==> config.mk <==
export PLATFORM = ihp-sg13g2
export DESIGN_NAME = baccarat_datapath_flat
export DESIGN_NICKNAME = d
export VERILOG_FILES = /design/src/rtl/baccarat_datapath_if.sv /design/src/rtl/baccarat_datapath.sv /design/src/flat_wrapper.sv
export SDC_FILE = /design/constraint.sdc
export NUM_CORES = 1
export LEC_CHECK = 0
export BUFFER_PORTS_ARGS = -buffer_cell sg13g2_buf_2
export CAP_MARGIN = 20
export CELL_PAD_IN_SITES_DETAIL_PLACEMENT = 1
export CELL_PAD_IN_SITES_GLOBAL_PLACEMENT = 2
export CORE_MARGIN = 30
export CORE_UTILIZATION = 33
export DETAILED_ROUTE_END_ITERATION = 6
export HOLD_SLACK_MARGIN = 0.1
export PLACE_DENSITY = 0.76
export SETUP_SLACK_MARGIN = 0.05
export SKIP_CTS_REPAIR_TIMING = 1
export SYNTH_ARGS = -nofsm -noshare
export SYNTH_HDL_FRONTEND = slang
export SYNTH_SLANG_ARGS = --single-unit
==> constraint.sdc <==
create_clock -name slow_clock -period 1.4 [get_ports slow_clock]
set_input_delay 0.28 -clock slow_clock [delete_from_list [all_inputs] [get_ports slow_clock]]
set_output_delay 0.28 -clock slow_clock [all_outputs]
set_load 0.005 [all_outputs]
==> src/rtl/baccarat_datapath_if.sv <==
// Baccarat datapath bus: load strobes from the controller, card/score/status back.
interface baccarat_datapath_if;
  logic       load_pcard1;
  logic       load_pcard2;
  logic       load_pcard3;
  logic       load_dcard1;
  logic       load_dcard2;
  logic       load_dcard3;
  logic [3:0] pcard1;
  logic [3:0] pcard2;
  logic [3:0] pcard3;
  logic [3:0] dcard1;
  logic [3:0] dcard2;
  logic [3:0] dcard3;
  logic [3:0] pscore;
  logic [3:0] dscore;
  logic [2:0] cards_dealt;
  logic       load_error;

  modport master (
    output load_pcard1, load_pcard2, load_pcard3,
    output load_dcard1, load_dcard2, load_dcard3,
    input  pcard1, pcard2, pcard3, dcard1, dcard2, dcard3,
    input  pscore, dscore, cards_dealt, load_error
  );

  modport slave (
    input  load_pcard1, load_pcard2, load_pcard3,
    input  load_dcard1, load_dcard2, load_dcard3,
    output pcard1, pcard2, pcard3, dcard1, dcard2, dcard3,
    output pscore, dscore, cards_dealt, load_error
  );
endinterface

==> src/rtl/baccarat_datapath.sv <==
// Baccarat datapath: free-running deck counter, six card slots loaded by
// one-hot strobes, combinational mod-10 hand scores, deal count and a
// sticky error for cycles with more than one strobe.
module baccarat_datapath #(
  parameter logic [3:0] FIRST_CARD = 4'd1
) (
  input logic                 slow_clock,
  input logic                 reset,
  baccarat_datapath_if.slave  bus
);

  logic [3:0] deck;
  logic [5:0] strobes;
  logic       single_load;
  logic       multi_load;
  logic [3:0] card_q [6];
  logic [2:0] dealt_q;
  logic       error_q;

  // Slot order: player 1..3 in bits 0..2, dealer 1..3 in bits 3..5.
  assign strobes = {bus.load_dcard3, bus.load_dcard2, bus.load_dcard1,
                    bus.load_pcard3, bus.load_pcard2, bus.load_pcard1};

  // Clearing the lowest set bit leaves something only when two or more are set.
  assign multi_load  = (strobes & (strobes - 6'd1)) != 6'd0;
  assign single_load = (strobes != 6'd0) && !multi_load;

  function automatic logic [3:0] card_value(input logic [3:0] c);
    return (c <= 4'd9) ? c : 4'd0;
  endfunction

  // Sum of three values is at most 27, so two conditional subtracts give mod 10.
  function automatic logic [3:0] hand_score(input logic [3:0] a,
                                            input logic [3:0] b,
                                            input logic [3:0] c);
    logic [4:0] sum;
    sum = {1'b0, card_value(a)} + {1'b0, card_value(b)} + {1'b0, card_value(c)};
    if (sum >= 5'd20)
      sum = sum - 5'd20;
    else if (sum >= 5'd10)
      sum = sum - 5'd10;
    return 4'(sum);
  endfunction

  // Deck advances every edge 1..13 and wraps; any out-of-range value recovers to 1.
  always_ff @(posedge slow_clock or posedge reset) begin
    if (reset)
      deck <= FIRST_CARD;
    else if (deck >= 4'd1 && deck <= 4'd12)
      deck <= deck + 4'd1;
    else
      deck <= 4'd1;
  end

  // A legal single strobe captures the pre-increment deck into its slot.
  always_ff @(posedge slow_clock or posedge reset) begin
    if (reset) begin
      for (int i = 0; i < 6; i++)
        card_q[i] <= 4'd0;
    end else if (single_load) begin
      for (int i = 0; i < 6; i++)
        if (strobes[i])
          card_q[i] <= deck;
    end
  end

  // Deal count saturates at 6; the error flag is sticky until reset.
  always_ff @(posedge slow_clock or posedge reset) begin
    if (reset) begin
      dealt_q <= 3'd0;
      error_q <= 1'b0;
    end else begin
      if (single_load && dealt_q != 3'd6)
        dealt_q <= dealt_q + 3'd1;
      if (multi_load)
        error_q <= 1'b1;
    end
  end

  assign bus.pcard1      = card_q[0];
  assign bus.pcard2      = card_q[1];
  assign bus.pcard3      = card_q[2];
  assign bus.dcard1      = card_q[3];
  assign bus.dcard2      = card_q[4];
  assign bus.dcard3      = card_q[5];
  assign bus.pscore      = hand_score(card_q[0], card_q[1], card_q[2]);
  assign bus.dscore      = hand_score(card_q[3], card_q[4], card_q[5]);
  assign bus.cards_dealt = dealt_q;
  assign bus.load_error  = error_q;

endmodule

==> src/flat_wrapper.sv <==
// flat-port wrapper written by rule: the top's interface ports become plain ports
module baccarat_datapath_flat 
#(
  parameter logic [3:0] FIRST_CARD = 4'd1
)
  (slow_clock, reset, bus_load_pcard1, bus_load_pcard2, bus_load_pcard3, bus_load_dcard1, bus_load_dcard2, bus_load_dcard3, bus_pcard1, bus_pcard2, bus_pcard3, bus_dcard1, bus_dcard2, bus_dcard3, bus_pscore, bus_dscore, bus_cards_dealt, bus_load_error);
  baccarat_datapath_if bus_i ();
  input logic slow_clock;
  input logic reset;
  input wire logic [$bits(bus_i.load_pcard1)-1:0] bus_load_pcard1;
  input wire logic [$bits(bus_i.load_pcard2)-1:0] bus_load_pcard2;
  input wire logic [$bits(bus_i.load_pcard3)-1:0] bus_load_pcard3;
  input wire logic [$bits(bus_i.load_dcard1)-1:0] bus_load_dcard1;
  input wire logic [$bits(bus_i.load_dcard2)-1:0] bus_load_dcard2;
  input wire logic [$bits(bus_i.load_dcard3)-1:0] bus_load_dcard3;
  output wire logic [$bits(bus_i.pcard1)-1:0] bus_pcard1;
  output wire logic [$bits(bus_i.pcard2)-1:0] bus_pcard2;
  output wire logic [$bits(bus_i.pcard3)-1:0] bus_pcard3;
  output wire logic [$bits(bus_i.dcard1)-1:0] bus_dcard1;
  output wire logic [$bits(bus_i.dcard2)-1:0] bus_dcard2;
  output wire logic [$bits(bus_i.dcard3)-1:0] bus_dcard3;
  output wire logic [$bits(bus_i.pscore)-1:0] bus_pscore;
  output wire logic [$bits(bus_i.dscore)-1:0] bus_dscore;
  output wire logic [$bits(bus_i.cards_dealt)-1:0] bus_cards_dealt;
  output wire logic [$bits(bus_i.load_error)-1:0] bus_load_error;
  assign bus_i.load_pcard1 = bus_load_pcard1;
  assign bus_i.load_pcard2 = bus_load_pcard2;
  assign bus_i.load_pcard3 = bus_load_pcard3;
  assign bus_i.load_dcard1 = bus_load_dcard1;
  assign bus_i.load_dcard2 = bus_load_dcard2;
  assign bus_i.load_dcard3 = bus_load_dcard3;
  assign bus_pcard1 = bus_i.pcard1;
  assign bus_pcard2 = bus_i.pcard2;
  assign bus_pcard3 = bus_i.pcard3;
  assign bus_dcard1 = bus_i.dcard1;
  assign bus_dcard2 = bus_i.dcard2;
  assign bus_dcard3 = bus_i.dcard3;
  assign bus_pscore = bus_i.pscore;
  assign bus_dscore = bus_i.dscore;
  assign bus_cards_dealt = bus_i.cards_dealt;
  assign bus_load_error = bus_i.load_error;
  baccarat_datapath #(.FIRST_CARD(FIRST_CARD)) u_core (.slow_clock(slow_clock), .reset(reset), .bus(bus_i));
endmodule
; Word level (Yosys, flattened, before mapping)
; Cells that the tools add are included.
[word_totals]
regBits = 32
elab_cells = 57
in_bits = 8
[classes]
n_eq_ne = 1
n_addsub = 11
bitwise_logic = 1
reduce_logical = 12
magnitude_cmp = 12
n_mux = 11
[ops]
columns = operator, n
row1 = $mux W4, 11
row2 = $le A4 B4 Y1 const B, 7
row3 = $reduce_and A2 Y1, 6
row4 = $reduce_bool A6 Y1, 2
row5 = $add A4 B4 Y5, 2
row6 = $add A5 B4 Y5, 2
row7 = $ge A5 B4 Y1 const B, 2
row8 = $ge A5 B5 Y1 const B, 2
row9 = $sub A4 B3 Y4 const B, 2
row10 = $sub A4 B4 Y4 const B, 2
row11 = $and A6 B6 Y6, 1
row12 = $sub A6 B1 Y6 const B, 1
row13 = $add A4 B1 Y4 const B, 1
row14 = $ge A4 B1 Y1 const B, 1
row15 = $add A3 B1 Y3 const B, 1
row16 = $logic_and A1 B1 Y1, 3
row17 = $ne A3 B3 Y1 const B, 1
row18 = $logic_not A1 Y1, 1

; Longest topological paths before layout
; Gate-level depths: netlist (run 1).
[depth]
ltp_word = 7
depth_mapped = 8
ltp_nobuf = 8

; Least setup slack after synthesis (run 1)
; No wires, ideal clock.
[synth_timing]
kind = flip-flop to output port
startpoint = register u_core.card_q, in the netlist u_core.bus.dcard3[3]
endpoint = output port bus_dscore[1]
required_ps = 1120
t_arrival_ps = 1289
path_buffers = 0
path_slack_ps = -169
path_stages_with_launch = 9
path_cell_list = dfrbpq_1 -> nand2b_1 -> xnor2_1 -> xnor2_1 -> and2_1 -> a21o_2 -> xor2_1 -> a221oi_1 -> a22oi_1
[synth_between]
elab_chain_len = 6
[synth_rtl]
columns = element, line
row1 = start: declaration, baccarat_datapath.sv:16  ; logic [3:0] card_q [6];
row2 = start signal: indexed assignment, baccarat_datapath.sv:63  ; card_q[i] <= deck;
row3 = $le A4 B4 Y1, baccarat_datapath.sv:29  ; return (c <= 4'd9) ? c : 4'd0;
row4 = $mux W4 (*), baccarat_datapath.sv:29
row5 = $add A5 B4 Y5 (*), baccarat_datapath.sv:37  ; sum = {1'b0, card_value(a)} + {1'b0, card_value(b)} + {1'b0, card_value(c)};
row6 = $sub A4 B4 Y4 / $ge A5 B4 Y1 (equally long branches), "baccarat_datapath.sv:41, baccarat_datapath.sv:40"
row7 = $mux W4, baccarat_datapath.sv:40  ; else if (sum >= 5'd10)
row8 = $mux W4 (*), baccarat_datapath.sv:38  ; if (sum >= 5'd20)
row9 = end: declaration, flat_wrapper.sv:23  ; output wire logic [$bits(bus_i.dscore)-1:0] bus_dscore;
; Mark *: on every way between the ends. The rest lies on a longest branch, timed or not.

; Worst setup path in the final report (run 1)
[layout_timing]
startpoint = register u_core.card_q, in the netlist u_core.bus.dcard3[2]
endpoint = output port bus_dscore[1]
; Same word-level chain as after synthesis.

==> results.md, run 1 <==
* Outcome: finished, violations left
* Failing checks: setup timing
* Clock Latency Late Sink at 0.22 ns
* Sw frac at 0.333
* Internal at 2930 uW
* RePlAce Congestion at 0.495
* WP depth at 10
* Post-synthesis sequential area ratio at 0.400
* Fmax at 523 MHz
* Synth top cells by count: 32 x dfrbpq_1, 27 x o21ai_1, 24 x nand2_1
* Comb power frac at 0.516
* PwrDens at 795 nW/um^2
* Total routed wirelength at 10100 um
* Worst-margin pin slew at 0.266 ns
* Crit-path max FO at 5
* Io pins at 44
* Unique masters post-synth at 27
* DR iter-0 viols at 106
* Clock Pin Slew Worst Setup and Hold Paths at 0.04 ns
* Vias in the first global route at 2446
* Crit path time final at 1.91 ns
* Clock tree buffer depth at 2
* Reg-to-reg critical path endpoint: u_core.deck[2]$_DFF_PP0_
* Worst reg2reg startpoint: u_core.deck[1]$_DFF_PP0_
* Crit path launch: u_core.bus.dcard3[2]$_DFFE_PP0P_
* Mapped Cells at 252
* CP Launch Type: flip-flop
* Buffers on Ports at 43
* CTS Root Cell: buf_4
* Fill cells at 856
* Starting Density at 0.341
* Slew Viols, Final at 0
* First-pass GRT wire length at 15100 um
* Mean Syn Cell Area at 15.6 um^2
* CTS Buf Count at 9
* Tot GR Track Use at 0.0455
* Width of the die at 169 um
* Flop2flop setup slack at 0.63 ns
* Max-fanout violation count at 0
* DR WL Metal4 at 170 um
* Switching power total at 1460 uW
* Post-route cell area at 5530 um^2
* Via count at 2341
* Fin Clk Skew at 0.00571 ns
* Most frequently used cell type in the post-synthesis netlist: dfrbpq_1
* Row Count at 28
* Clock H-tree levels at 3
* VDD IR-drop max at 8760 uV
* Worst hold slack at 0.289 ns
* Main flop type after synthesis: dfrbpq_1
* Worst path top cell family by delay: XOR/XNOR gates
* Slowest CP cell: dfrbpq_2
* Synth warnings at 1
* Vias/cell at 5.36
* Fin util at 0.482
* GRT overflow at 0
* Metal2 wire length at 6180 um
* Yosys reg bits at 32
* Pre-antenna DRT Iters at 4
* Max stage delay on crit path at 0.21 ns
* Reg power frac at 0.366
* Placed insts at 404
* Metal3 wire len at 3770 um
* Most frequent CP cell: xnor2_1
* Yosys top cell by area: dfrbpq_1
* Post-DR wirelength/cell at 23.1 um
* Die area at 28600 um^2
* Fin cells at 437
* Diodes inserted at 0
* Crit path DAT at 1.63 ns
* Worst setup EP type: primary output
* Antenna violations before repair at 0
* RSZ-0062 raised after global routing: yes
* Setup ws final at -0.514 ns
* Largest net degree at the start of global routing at 9
* Crit path cell chain: nor2b_2, xnor2_1, xnor2_1, buf_1, xnor2_1, xnor2_1, buf_2, a221oi_1, a22oi_1, buf_2
* Tapcell Cnt at 0
* Headroom to the max-slew limit at 0.894
* Final hold violation count at 0
* CTS tree: built
* End of the critical path: bus_dscore[1]
* Power share of the clock group at 0.118
* Leakage at 0.357 uW
* Area growth, synth to finish at 41.1%
* Nets at 441
* Post-route DRC violation count at 0
* R2R depth at 4
* Setup Crit Path Kind: flip-flop to primary output
* Netlist Area Pre-Place at 3920 um^2
* DRT antenna net count at 0
* Final setup violation count at 7
* Req. time, crit path at 1.12 ns
* CORE AREA at 11500 um^2
* Die H at 169 um
* Dpl cell area at 5130 um^2
* Max Cap Viol at 0
* CTS Sinks at 32
* Syn Nets at 260
* Detailed Place HPWL at 7880 um
* Final period utilization at 1.37
* Share of cells above drive strength 1 at 0.259
* Largest cells by area after synthesis: dfrbpq_1 40%, mux2_1 9.3%, xnor2_1 7.8%
* Yosys top cell area share at 0.400
* Min-delay worst type: flip-flop to flip-flop
* WP buf/inv at 3
## sequential cells by signal, indices dropped and copies added (netlist names), 3 cells and up
signal / count
u_core.bus.pcard1: 4
u_core.bus.pcard2: 4
u_core.bus.dcard1: 4
u_core.bus.pcard3: 4
u_core.deck: 4
u_core.bus.cards_dealt: 3
u_core.bus.dcard2: 4
u_core.bus.dcard3: 4
## worst reg2reg max path, stage by stage (launching register included)
cell      delay [ns]
dfrbpq_1        0.21
buf_1           0.19
a21oi_1         0.08
o21ai_1         0.12
o21ai_1         0.06
## kinds of logic after synthesis
group | synth area share
XOR/XNOR | 0.118
flip-flops | 0.400
buffers and inverters | 0.0208
multiplexers | 0.0926
AND/OR/NAND/NOR | 0.208
AO/OA/AOI/OAI | 0.160
## stage by stage
step | TNS, ns | total power (uW) | setup WS [ns]
5_1_grt | -3.92 | 4750 | -0.672
3_5_place_dp | -2.28 | 3680 | -0.314
4_1_cts | -3.04 | 4200 | -0.567
3_3_place_gp | -1.22 | 3600 | -0.262
6_report | -2.87 | 4400 | -0.514
2_1_floorplan | -0.350 | 2650 | -0.109
## layout by cell type, fill, tap and decap left out, drive strengths merged
master | netlist | layout
inv | 7 | 7
and2 | 8 | 8
a22oi | 4 | 4
nand2b | 8 | 8
dfrbpq | 32 | 32
a21o | 6 | 6
buf | 6 | 191
xor2 | 11 | 11
nand3 | 5 | 5
nor3 | 8 | 8
nand3b | 2 | 2
nor2 | 21 | 21
nand2 | 29 | 29
o21ai | 27 | 27
a21oi | 21 | 21
a221oi | 4 | 4
xnor2 | 21 | 21
nor4 | 1 | 1
nand4 | 4 | 4
mux2 | 20 | 20
nor2b | 7 | 7
## layer usage
metal / global-route usage / part of all wire / vias to the layer above
Metal5: 0 / 0 / -
Metal4: 0 / 0.017 / 0
Metal3: 0.0625 / 0.37 / 30
Metal2: 0.127 / 0.61 / 1043
Metal1: - / - / 1268
## cell type report
class | instances | area (um^2) | share of cell area
Timing Repair Buffer | 176 | 1380 | 0.249
Sequential cell | 32 | 1590 | 0.288
Multi-Input combinational cell | 207 | 2350 | 0.424
Clock buffer | 15 | 174 | 0.0315
Inverter | 7 | 41.7 | 0.00754
## power by group through the flow
stage	registers, uW	logic (uW)	clock network, uW
CTS	1600	2070	524
finish	1610	2270	519
global placement	1610	2000	0
global route	1630	2560	563
detailed placement	1610	2060	0
floorplan	1620	1030	0
## how the worst min path moves through the flow
stage                                           start                                end  cells after the start
floorplan           u_core.bus.load_error$_DFFE_PP0P_  u_core.bus.load_error$_DFFE_PP0P_                      1
global placement    u_core.bus.load_error$_DFFE_PP0P_  u_core.bus.load_error$_DFFE_PP0P_                      1
detailed placement  u_core.bus.load_error$_DFFE_PP0P_  u_core.bus.load_error$_DFFE_PP0P_                      1
CTS                 u_core.bus.load_error$_DFFE_PP0P_  u_core.bus.load_error$_DFFE_PP0P_                      1
global route                          bus_load_dcard2   u_core.bus.dcard2[0]$_DFFE_PP0P_                      3
finish              u_core.bus.load_error$_DFFE_PP0P_  u_core.bus.load_error$_DFFE_PP0P_                      1
Power figures use the tool's default switching activity.
==> inputs of run 2 (changes only) <==
--- a/config.mk
+++ b/config.mk
@@ -9,6 +9,7 @@
 export CAP_MARGIN = 20
 export CELL_PAD_IN_SITES_DETAIL_PLACEMENT = 1
 export CELL_PAD_IN_SITES_GLOBAL_PLACEMENT = 2
+export CORE_ASPECT_RATIO = 1.25
 export CORE_MARGIN = 30
 export CORE_UTILIZATION = 33
 export DETAILED_ROUTE_END_ITERATION = 6
==> constraint.sdc (replaced) <==
create_clock -name slow_clock -period 1.6 [get_ports slow_clock]
set_input_delay 0.32 -clock slow_clock [delete_from_list [all_inputs] [get_ports slow_clock]]
set_output_delay 0.32 -clock slow_clock [all_outputs]
set_load 0.005 [all_outputs]
==> run 2 against run 1 <==
Clock skew hardly changed. Clock power shrank 19%. Setup slack improved by 0.11 ns. Sequential share of layout area grew 0.94 points. Utilization shrank 2.5 points. Wire length shrank 4.8%. Total power is 16% lower. Register-to-register slack improved by 0.14 ns. Flip-flop and latch count is the same. Via count is 6.2% lower. The run still ends with setup timing unresolved.
==> results.md, run 2 (synthesized netlist as in run 1, its figures left out) <==
* Width of the die at 157 um
* Comb power frac at 0.499
* Worst reg2reg startpoint: u_core.deck[0]$_DFF_PP1_
* Pre-antenna DRT Iters at 4
* Via count at 2195
* DRT antenna net count at 0
* Max stage delay on crit path at 0.21 ns
* Clock Latency Late Sink at 0.22 ns
* Crit path launch: u_core.bus.pcard2[2]$_DFFE_PP0P_
* Starting Density at 0.334
* Hold depth at 1
* Headroom to the max-slew limit at 0.886
* PwrDens at 685 nW/um^2
* Failing checks: setup timing
* Most frequent cells in the layout: 109 x buf_1, 51 x buf_2, 27 x o21ai_1
* Area growth, synth to finish at 36.6%
* Power share of the clock group at 0.114
* Max Cap Viol at 0
* Clock Pin Slew Worst Setup and Hold Paths at 0.04 ns
* Top routing layer used: Metal4
* RePlAce Congestion at 0.484
* Post-route DRC violation count at 0
* CTS Buf Count at 9
* Antenna violations before repair at 0
* Min-delay worst type: flip-flop to flip-flop
* GRT overflow at 0
* Outcome: finished, violations left
* Setup ws final at -0.399 ns
* Worst setup EP type: primary output
* Placed insts at 386
* RSZ-0062 raised after global routing: yes
* Metal3 wire len at 3180 um
* Internal at 2460 uW
* Diodes inserted at 0
* Slowest CP cell: nand4_1
* Io pins at 44
* FF/Latch Area at 1590 um^2
* DR WL Metal4 at 112 um
* Detailed Place HPWL at 7710 um
* Worst-margin pin slew at 0.285 ns
* Vias/cell at 5.28
* Fin cells at 416
* CP Launch Type: flip-flop
* Die H at 182 um
* Row Count at 32
* Max-fanout violation count at 0
* Buffers on Ports at 43
* Setup Crit Path Kind: flip-flop to primary output
* Nets at 422
* Reg power frac at 0.387
* Tot GR Track Use at 0.0446
* CTS Root Cell: buf_4
* Tapcell Cnt at 0
* Fin util at 0.457
* First-pass GRT wire length at 14400 um
* R2R depth at 5
* Crit path DAT at 1.68 ns
* DR iter-0 viols at 75
* Leakage at 0.382 uW
* Post-route cell area at 5360 um^2
* Worst hold slack at 0.293 ns
* Metal2 wire length at 6330 um
* Crit path cell chain: o21ai_1, nand4_1, a21oi_2, and2_1, a21o_2, buf_2, a21o_1, buf_1, nand3_1, nand3_1, buf_2
* Switching power total at 1210 uW
* Vias in the first global route at 2256
* Final hold violation count at 0
* Worst Hold Launch: u_core.bus.load_error$_DFFE_PP0P_
* Final period utilization at 1.25
* CTS Sinks at 32
* Fmax at 500 MHz
* CTS tree: built
* Share of cells above drive strength 1 at 0.250
* Post-DR wirelength/cell at 23.1 um
* Total routed wirelength at 9620 um
* Fill cells at 883
* Slew Viols, Final at 0
* VDD IR-drop max at 10200 uV
* Final setup violation count at 6
* Req. time, crit path at 1.28 ns
* Clock tree buffer depth at 2
* Commonest non-fill, non-tap cell in the layout: buf_1
* Multi-input gate area at 2330 um^2
* Sw frac at 0.329
* Largest net degree at the start of global routing at 9
* Fin Clk Skew at 0.00600 ns
* Crit path time final at 2.00 ns
* Dpl cell area at 4990 um^2
* Die area at 28600 um^2
* Clock H-tree levels at 3
* CORE AREA at 11700 um^2
* Crit-path max FO at 4
==> run 2: worst paths after layout <==
path	endpoint	slack, ns
max in group asynchronous	u_core.bus.dcard2[3]$_DFFE_PP0P_	0.81
min in group asynchronous	u_core.bus.cards_dealt[2]$_DFFE_PP0P_	0.36
worst min register to register	u_core.bus.load_error$_DFFE_PP0P_	0.29
worst max-delay path	bus_pscore[2]	-0.40
worst max register to register	u_core.deck[2]$_DFF_PP0_	0.77
worst min-delay path	u_core.bus.load_error$_DFFE_PP0P_	0.29
==> run 2: area by class of cell <==
class,count,share of cell area
Multi-Input combinational cell,207,0.434
Inverter,7,0.00711
Clock buffer,13,0.0298
Sequential cell,32,0.298
Timing Repair Buffer,157,0.231
==> run 2: power by group through the flow <==
stage                     Combinational (uW)  Sequential, uW  Clock, uW
after CTS                               1730            1410        425
final                                   1830            1420        420
after global placement                  1680            1410          0
after floorplan                          900            1410          0
after global routing                    2060            1440        460
after detailed placement                1730            1420          0
==> run 2: stage by stage <==
step | setup TNS [ns] | total power (uW) | setup WS (ns)
after global placement | -0.227 | 3090 | -0.0894
final | -2.01 | 3670 | -0.399
after CTS | -2.06 | 3570 | -0.389
after floorplan | 0 | 2310 | 0.0481
after detailed placement | -0.612 | 3150 | -0.148
after global routing | -2.88 | 3960 | -0.562
==> run 2: metal layers <==
metal   GRT usage  up-vias
Metal4    0.00125        0
Metal1          -     1235
Metal3     0.0556       18
Metal2      0.129      942
Metal5          0        -
==> run 2: critical path: cells and delay by family (launching register included) <==
family                 cells  cell delay [ns]
buffers and inverters      3             0.26
AND/OR/NAND/NOR            4             0.46
AO/OA/AOI/OAI              4             0.55
flip-flops                 1             0.20
==> inputs of run 3 (changes only) <==
--- a/config.mk
+++ b/config.mk
@@ -15,7 +15,6 @@
 export DETAILED_ROUTE_END_ITERATION = 6
 export HOLD_SLACK_MARGIN = 0.1
 export PLACE_DENSITY = 0.76
-export SETUP_SLACK_MARGIN = 0.05
 export SKIP_CTS_REPAIR_TIMING = 1
 export SYNTH_ARGS = -nofsm -noshare
 export SYNTH_HDL_FRONTEND = slang
==> run 3 against run 2 <==
The run still ends with setup timing unresolved. Via count increased by 3.1%. Clock skew decreased by 0.0033 ns. Clock power decreased by 11%. Clock-buffer cell count decreased by 4. Flip-flop and latch count unchanged. Final cell count increased by 2.4%. Register-to-register slack about the same. Combinational power increased by 3%. Wire length decreased by 0.76%. Sequential share of layout area decreased by 0.63 points. Hold slack got worse by 0.0075 ns. Setup slack improved by 0.021 ns. Highest routed layer unchanged.
==> results.md, run 3 (synthesized netlist as in run 1, its figures left out) <==
* Outcome: finished, violations left
* Failing checks: setup timing
* PwrDens at 674 nW/um^2
* Diodes inserted at 0
* CTS Root Cell: buf_4
* CTS Buf Count at 9
* Fmax at 506 MHz
* Slew Viols, Final at 0
* Total routed wirelength at 9550 um
* Tot GR Track Use at 0.0428
* Post-DR wirelength/cell at 22.4 um
* GRT overflow at 0
* Crit path time final at 1.98 ns
* Final hold violation count at 0
* CORE AREA at 11700 um^2
* RePlAce Congestion at 0.480
* Most frequent cells in the layout: 116 x buf_1, 53 x buf_2, 27 x o21ai_1
* Share of cells above drive strength 1 at 0.254
* VDD IR-drop max at 4710 uV
* Headroom to the max-slew limit at 0.884
* Vias in the first global route at 2169
* Buffers on Ports at 43
* Max-fanout violation count at 0
* Min-delay worst type: flip-flop to flip-flop
* Io pins at 44
* Req. time, crit path at 1.28 ns
* Post-route DRC violation count at 0
* Worst-margin pin slew at 0.291 ns
* CP Launch Type: flip-flop
* Clock H-tree levels at 3
* Largest net degree at the start of global routing at 9
* Pre-CTS WS at -0.164 ns
* Clock tree buffer depth at 2
* DR iter-0 viols at 73
* Fill cells at 885
* DRT antenna net count at 0
* Pre-antenna DRT Iters at 4
* Starting Density at 0.334
* Clock Pin Slew Worst Setup and Hold Paths at 0.03 ns
* Tapcell Cnt at 0
* Leakage at 0.375 uW
* Vias/cell at 5.31
* CTS tree: built
* Antenna violations before repair at 0
* Final setup violation count at 6
* First-pass GRT wire length at 13800 um
* Crit path launch: u_core.bus.dcard2[2]$_DFFE_PP0P_
* Multi-input gate area at 2340 um^2
* Nets at 436
* RSZ-0062 raised after global routing: yes
* Detailed Place HPWL at 7750 um
* Setup ws final at -0.377 ns
* Fin util at 0.466
* Commonest non-fill, non-tap cell in the layout: buf_1
* Worst Hold Launch: u_core.bus.load_error$_DFFE_PP0P_
* Placed insts at 394
* Area growth, synth to finish at 39.3%
* Die area at 28600 um^2
* Die H at 182 um
* Crit path DAT at 1.66 ns
* Fin Clk Skew at 0.00273 ns
* CTS Sinks at 32
* Row Count at 32
* Fin cells at 426
* Worst setup EP type: primary output
* Width of the die at 157 um
* Worst reg2reg startpoint: u_core.deck[0]$_DFF_PP1_
* Max Cap Viol at 0
* Setup Crit Path Kind: flip-flop to primary output
* Final period utilization at 1.24
* Clock Latency Late Sink at 0.21 ns
* Crit-path max FO at 5
* FF/Latch Area at 1590 um^2
* Via count at 2262
## run 3: cell count changes in the layout (fill, tap and decap cells not counted), moves of 2 or more
cell      previous run  this run
buf_1              109       116
dfrbpq_2            15        13
dfrbpq_1            17        19
buf_2               51        53
## run 3: final timing paths
check	cells past startpoint	endpoint	slack, ns
min in group asynchronous	2	u_core.bus.cards_dealt[0]$_DFFE_PP0P_	0.40
setup reg to reg	5	u_core.deck[2]$_DFF_PP0_	0.77
setup / recovery	9	bus_dscore[1]	-0.38
hold reg to reg	1	u_core.bus.load_error$_DFFE_PP0P_	0.29
hold / removal	1	u_core.bus.load_error$_DFFE_PP0P_	0.29
max in group asynchronous	4	u_core.bus.dcard1[1]$_DFFE_PP0P_	0.80
## run 3: stage by stage
step	instance area, um^2	hold slack [ns]	power, uW	TNS (ns)
final	5460	0.286	3680	-1.94
after detailed placement	5040	0.288	3190	-0.711
after CTS	5170	0.293	3560	-2.13
after global routing	5460	0.310	3970	-2.73
after global placement	5040	0.278	3130	-0.437
after floorplan	3920	0.271	2300	0
## run 3: final cells by class
type | instances | share of cell area
multi-input cells | 207 | 0.429
flip-flops and latches | 32 | 0.291
repair buffers | 171 | 0.249
clock buffers | 9 | 0.0239
inverters | 7 | 0.00698
## run 3: power by group
group          total, uW  internal, uW  switching [uW]
combinational       1890           965             925
clock                373           205             168
sequential          1420          1300             117
total               3680          2470            1210
## run 3: worst max-delay path: stages, from the launching register on
cell and delay [ns]:
dfrbpq_2 0.20, nor2b_2 0.14, xnor2_1 0.12, xnor2_1 0.17, nand2_1 0.08, a21o_2 0.18
xor2_1 0.15, a221oi_1 0.21, a22oi_1 0.11, buf_2 0.10
## run 3: layer usage
layer	wire (um)	vias to the layer above	global-route usage
Metal1	-	1261	-
Metal2	6330	982	0.129
Metal3	3120	19	0.0506
Metal4	103	0	0
Metal5	0	-	0
